**src/rtl/register_file_if.sv**
```systemverilog
// Write-back / operand-read bundle for register_file: one write port, two read ports.
// The slave modport belongs to the register file; the master side drives addresses and write data.
interface register_file_if #(
  parameter int unsigned DATA_W = 32,
  parameter int unsigned ADDR_W = 5
);
  logic              RegWrite;
  logic [ADDR_W-1:0] writeReg;
  logic [DATA_W-1:0] writeData;
  logic [ADDR_W-1:0] readReg1;
  logic [ADDR_W-1:0] readReg2;
  logic [DATA_W-1:0] readData1;
  logic [DATA_W-1:0] readData2;

  modport master (
    output RegWrite, writeReg, writeData, readReg1, readReg2,
    input  readData1, readData2
  );

  modport slave (
    input  RegWrite, writeReg, writeData, readReg1, readReg2,
    output readData1, readData2
  );
endinterface

```
**src/rtl/register_file.sv**
```systemverilog
// MIPS-style architectural register file: 1 synchronous write port, 2 combinational read ports, r0 hardwired to 0.
// Optional same-cycle write-through forwarding is enabled by defining REGFILE_WRITE_BYPASS_EN.
module register_file #(
  parameter int unsigned DATA_W   = 32,
  parameter int unsigned ADDR_W   = 5,
  parameter int unsigned NUM_REGS = 32
) (
  input logic           clk,
  input logic           rst,
  register_file_if.slave rf
);

  logic [DATA_W-1:0] regs [NUM_REGS];
  logic              writeEn;

  // Writes to r0 are dropped here so the stored r0 stays zero as well as its read value.
  assign writeEn = rf.RegWrite && (rf.writeReg != '0);

  // Storage: async clear of every entry; reset dominates any coincident write.
  always_ff @(posedge clk or posedge rst) begin
    if (rst) begin
      for (int i = 0; i < NUM_REGS; i++) begin
        regs[i] <= '0;
      end
    end else if (writeEn) begin
      regs[rf.writeReg] <= rf.writeData;
    end
  end

  // Read ports: stored value, optional forwarding of the in-flight write, then r0 forced to zero.
  always_comb begin
    rf.readData1 = regs[rf.readReg1];
    rf.readData2 = regs[rf.readReg2];
`ifdef REGFILE_WRITE_BYPASS_EN
    if (!rst && writeEn && (rf.readReg1 == rf.writeReg)) begin
      rf.readData1 = rf.writeData;
    end
    if (!rst && writeEn && (rf.readReg2 == rf.writeReg)) begin
      rf.readData2 = rf.writeData;
    end
`else
    // Decode relies on split-cycle timing or external forwarding for same-cycle hazards.
`endif
    if (rf.readReg1 == '0) begin
      rf.readData1 = '0;
    end
    if (rf.readReg2 == '0) begin
      rf.readData2 = '0;
    end
  end

endmodule

```
**src/flat_wrapper.sv**
```systemverilog
// flat-port wrapper written by rule: the top's interface ports become plain ports
module register_file_flat 
#(
  parameter int unsigned DATA_W   = 32,
  parameter int unsigned ADDR_W   = 5,
  parameter int unsigned NUM_REGS = 32
)
  (clk, rst, rf_RegWrite, rf_writeReg, rf_writeData, rf_readReg1, rf_readReg2, rf_readData1, rf_readData2);
  register_file_if #(.DATA_W(DATA_W), .ADDR_W(ADDR_W)) rf_i ();
  input logic clk;
  input logic rst;
  input wire logic [$bits(rf_i.RegWrite)-1:0] rf_RegWrite;
  input wire logic [$bits(rf_i.writeReg)-1:0] rf_writeReg;
  input wire logic [$bits(rf_i.writeData)-1:0] rf_writeData;
  input wire logic [$bits(rf_i.readReg1)-1:0] rf_readReg1;
  input wire logic [$bits(rf_i.readReg2)-1:0] rf_readReg2;
  output wire logic [$bits(rf_i.readData1)-1:0] rf_readData1;
  output wire logic [$bits(rf_i.readData2)-1:0] rf_readData2;
  assign rf_i.RegWrite = rf_RegWrite;
  assign rf_i.writeReg = rf_writeReg;
  assign rf_i.writeData = rf_writeData;
  assign rf_i.readReg1 = rf_readReg1;
  assign rf_i.readReg2 = rf_readReg2;
  assign rf_readData1 = rf_i.readData1;
  assign rf_readData2 = rf_i.readData2;
  register_file #(.DATA_W(DATA_W), .ADDR_W(ADDR_W), .NUM_REGS(NUM_REGS)) u_core (.clk(clk), .rst(rst), .rf(rf_i));
endmodule
```
**config.mk**
```make
export PLATFORM = ihp-sg13g2
export DESIGN_NAME = register_file_flat
export DESIGN_NICKNAME = d
export VERILOG_FILES = /design/src/rtl/register_file_if.sv /design/src/rtl/register_file.sv /design/src/flat_wrapper.sv
export SDC_FILE = /design/constraint.sdc
export NUM_CORES = 2
export LEC_CHECK = 0
export ABC_AREA = 1
export BUFFER_PORTS_ARGS = -buffer_cell sg13g2_buf_2
export CAP_MARGIN = 10
export CORE_MARGIN = 17
export CORE_UTILIZATION = 45
export DETAILED_ROUTE_END_ITERATION = 8
export GPL_ROUTABILITY_DRIVEN = 0
export SLEW_MARGIN = 10
export SYNTH_ARGS = -nofsm -noshare
export SYNTH_HDL_FRONTEND = slang
export SYNTH_SLANG_ARGS = --single-unit
export TNS_END_PERCENT = 10
```
**constraint.sdc**
```tcl
create_clock -name clk -period 28.1 [get_ports clk]
set_input_delay 5.62 -clock clk [delete_from_list [all_inputs] [get_ports clk]]
set_output_delay 5.62 -clock clk [all_outputs]
set_load 0.02 [all_outputs]
```
==> flow_summary_export.csv <==
group,metric,value,unit
logic_synthesis,yosys_warnings,1,
place,place_area,107000,µm²
global_route,grt_pass1_vias,56200,
floorplan,die_w,526,µm
setup_path,cp-end-kind,"output pin",
clocking,cts_buffers,173,
setup_path,required,22.48,ns
logic_synthesis,ys_ff_latch,992,
global_route,grt-ovfl-total,0,
timing,worst_pin_slew,0.791,ns
logic_synthesis,synthCells,7841,
timing,fin_skew,0,ns
routing,drc,0,
routing,ant_nets,0,
place,hpwlAfterDp,239,mm
timing,hold_ws,0.287,ns
hold_path,hp-class,"register to register",
timing,maxSlewViolCount,0,
global_route,grt_max_degree,17,
clocking,clk_pin_slew_worst_paths,0.02,ns
routing,num_vias,59700,
clocking,post-cts-setup-buffers,0,
timing,rsz0062_at_grt,"no",
setup_path,cp.arrival,8.37,ns
pwr,leakage,8340,nW
layout,top_regs,"u_core.regs (992)",
routing,routed_wl,311,mm
routing,wl_metal3,146,mm
setup_path,startpoint_type,"input port",
layout,fillers,14400,
floorplan,rows,129,
layout,n_antenna_cell,0,
layout,largest_reg_flops,992,
timing,max_freq,71.5,MHz
outcome,status,"complete, but fails checks",
layout,final_common_cell,"nand2_1",
routing,first_pass_iters,5,
layout,largest_register,"u_core.regs",
global_route,grt_pass1_wl,450,mm
timing,maxSlewHeadroom,68.4,%
layout,nets,8578,
routing,wl_metal4,26.3,mm
logic_synthesis,syn_nets,7891,
timing,period_share,49.8,%
routing,viasPerCell,7.00,
layout,multi_input_area,46800,µm²
hold_path,hp-start,"u_core.regs[454]$_DFFE_PP0P_",
routing,wl_metal2,139,mm
layout,final_cell_mix,"nand2_1 (2328), o21ai_1 (1224), buf_1 (1109), dfrbpq_1 (992), a21oi_1 (687)",
clocking,cts_hold_buf,0,
clocking,cts_tree,"built",
logic_synthesis,syn_avg_cell_area,13.9,µm²
pwr,power.density,37.3,nW/µm²
job,cap_violations,0,
logic_synthesis,ys_types,27,
routing,post_drt_wl_per_cell,36.5,µm
clocking,clk_path_buf_depth,4,
timing,setup_violations,0,
floorplan,core,240000,µm²
layout,layout-drive-gt1-share,4.14,%
setup_path,path_class,"input port to output pin",
pwr,peakVddDrop,0.00192,V
place,io_buffers,113,
layout,area_growth,5.72,%
floorplan,nWellTaps,0,
global_route,grtUsageTotal,14.0,%
floorplan,initial_core_util,45.4,%
global_route,antenna_found_initial,3,
timing,fin_setup_tns,0,ns
setup_path,startpoint,"rf_readReg1[0]",
layout,seqCellArea,48600,µm²
clocking,cts.sinks,992,
clocking,h-tree-depth,5,
clocking,ctsResizeCount,0,
floorplan,die_y,526,µm
routing,highest_layer,"Metal5",
timing,hold_viol,0,
logic_synthesis,synth_area,109000,µm²
logic_synthesis,yosysSeqAreaShare,44.6,%
routing,dr.first_iter.drc_count,5314,
setup_path,r2r_start,"u_core.regs[219]$_DFFE_PP0P_",
setup_path,critPathMaxFanout,8,
floorplan,ios,114,
clocking,insertion_delay,0.42,ns
outcome,violations,"max-fanout violations",
timing,fin_crit,13.99,ns
timing,drv_fanout,1,
layout,fin_area,115000,µm²
floorplan,dieArea,277000,µm²
clocking,ctsRootBufferMaster,"buf_16",
==> cell type report <==
class	instances	area share [%]
inverter	479	2.30
timing repair buffer	1222	7.88
sequential	992	42.2
multi-input combinational	5660	40.6
clock buffer	177	6.97
==> critical path: stages <==
cell     delay [ns]
buf_2          0.14
nor2_1         0.41
buf_1          0.32
buf_1          0.28
buf_1          0.26
buf_1          0.28
buf_1          0.24
nand2_1        0.08
nand2_1        0.05
nor2_1         0.05
nor2_1         0.06
nand2_1        0.06
nand2_1        0.04
nor2_1         0.09
a21oi_1        0.22
buf_2          0.17
==> synthesized netlist by cell type (all sizes together) <==
cell type  count  area [µm²]
nor2         371        2720
inv          479        2650
nor3          60         595
buf          710       10900
nand4         12         131
a22oi         70         759
dfrbpq       992       48600
nand2       2352       17200
a21oi        691        6290
o21ai       1224       11100
nand3        631        5720
nor4           1        21.8
nor2b        165        1520
nand2b        83         758
==> where the power goes <==
group          switching, W  internal (W)
Combinational      0.000331      0.000182
Sequential         0.000124       0.00226
Clock              0.000467      0.000917
==> stage by stage <==
stage	worst slack [ns]	power [W]	utilization (%)	instances
floorplan	5.66	0.00287	-	7841
global placement	14.19	0.00288	44.7	8353
detailed placement	14.20	0.00290	44.7	8353
CTS	14.18	0.00426	48.0	8530
global route	13.92	0.00441	48.0	8530
finish	14.11	0.00429	48.0	8530
==> cell families after synthesis <==
family                 synth area share, %
AO/OA/AOI/OAI                         16.7
buffers and inverters                 12.4
flip-flops                            44.6
AND/OR/NAND/NOR                       26.3
==> final timing paths <==
kind / to / slack (ns) / cells after the start
worst max-delay path: rf_readData1[1] / 14.11 / 16
worst min-delay path: u_core.regs[454]$_DFFE_PP0P_ / 0.29 / 2
worst max register to register: u_core.regs[219]$_DFFE_PP0P_ / 27.59 / 2
worst min register to register: u_core.regs[454]$_DFFE_PP0P_ / 0.29 / 2
max in group asynchronous: u_core.regs[106]$_DFFE_PP0P_ / 20.32 / 11
min in group asynchronous: u_core.regs[569]$_DFFE_PP0P_ / 5.54 / 2
==> per-layer routing <==
layer   GRT usage [%]  vias up
Metal5              0        -
Metal4           1.06      115
Metal1              -    27700
Metal3           23.7     3217
Metal2           32.2    28700
No activity file was read; power rests on OpenSTA's default activity.
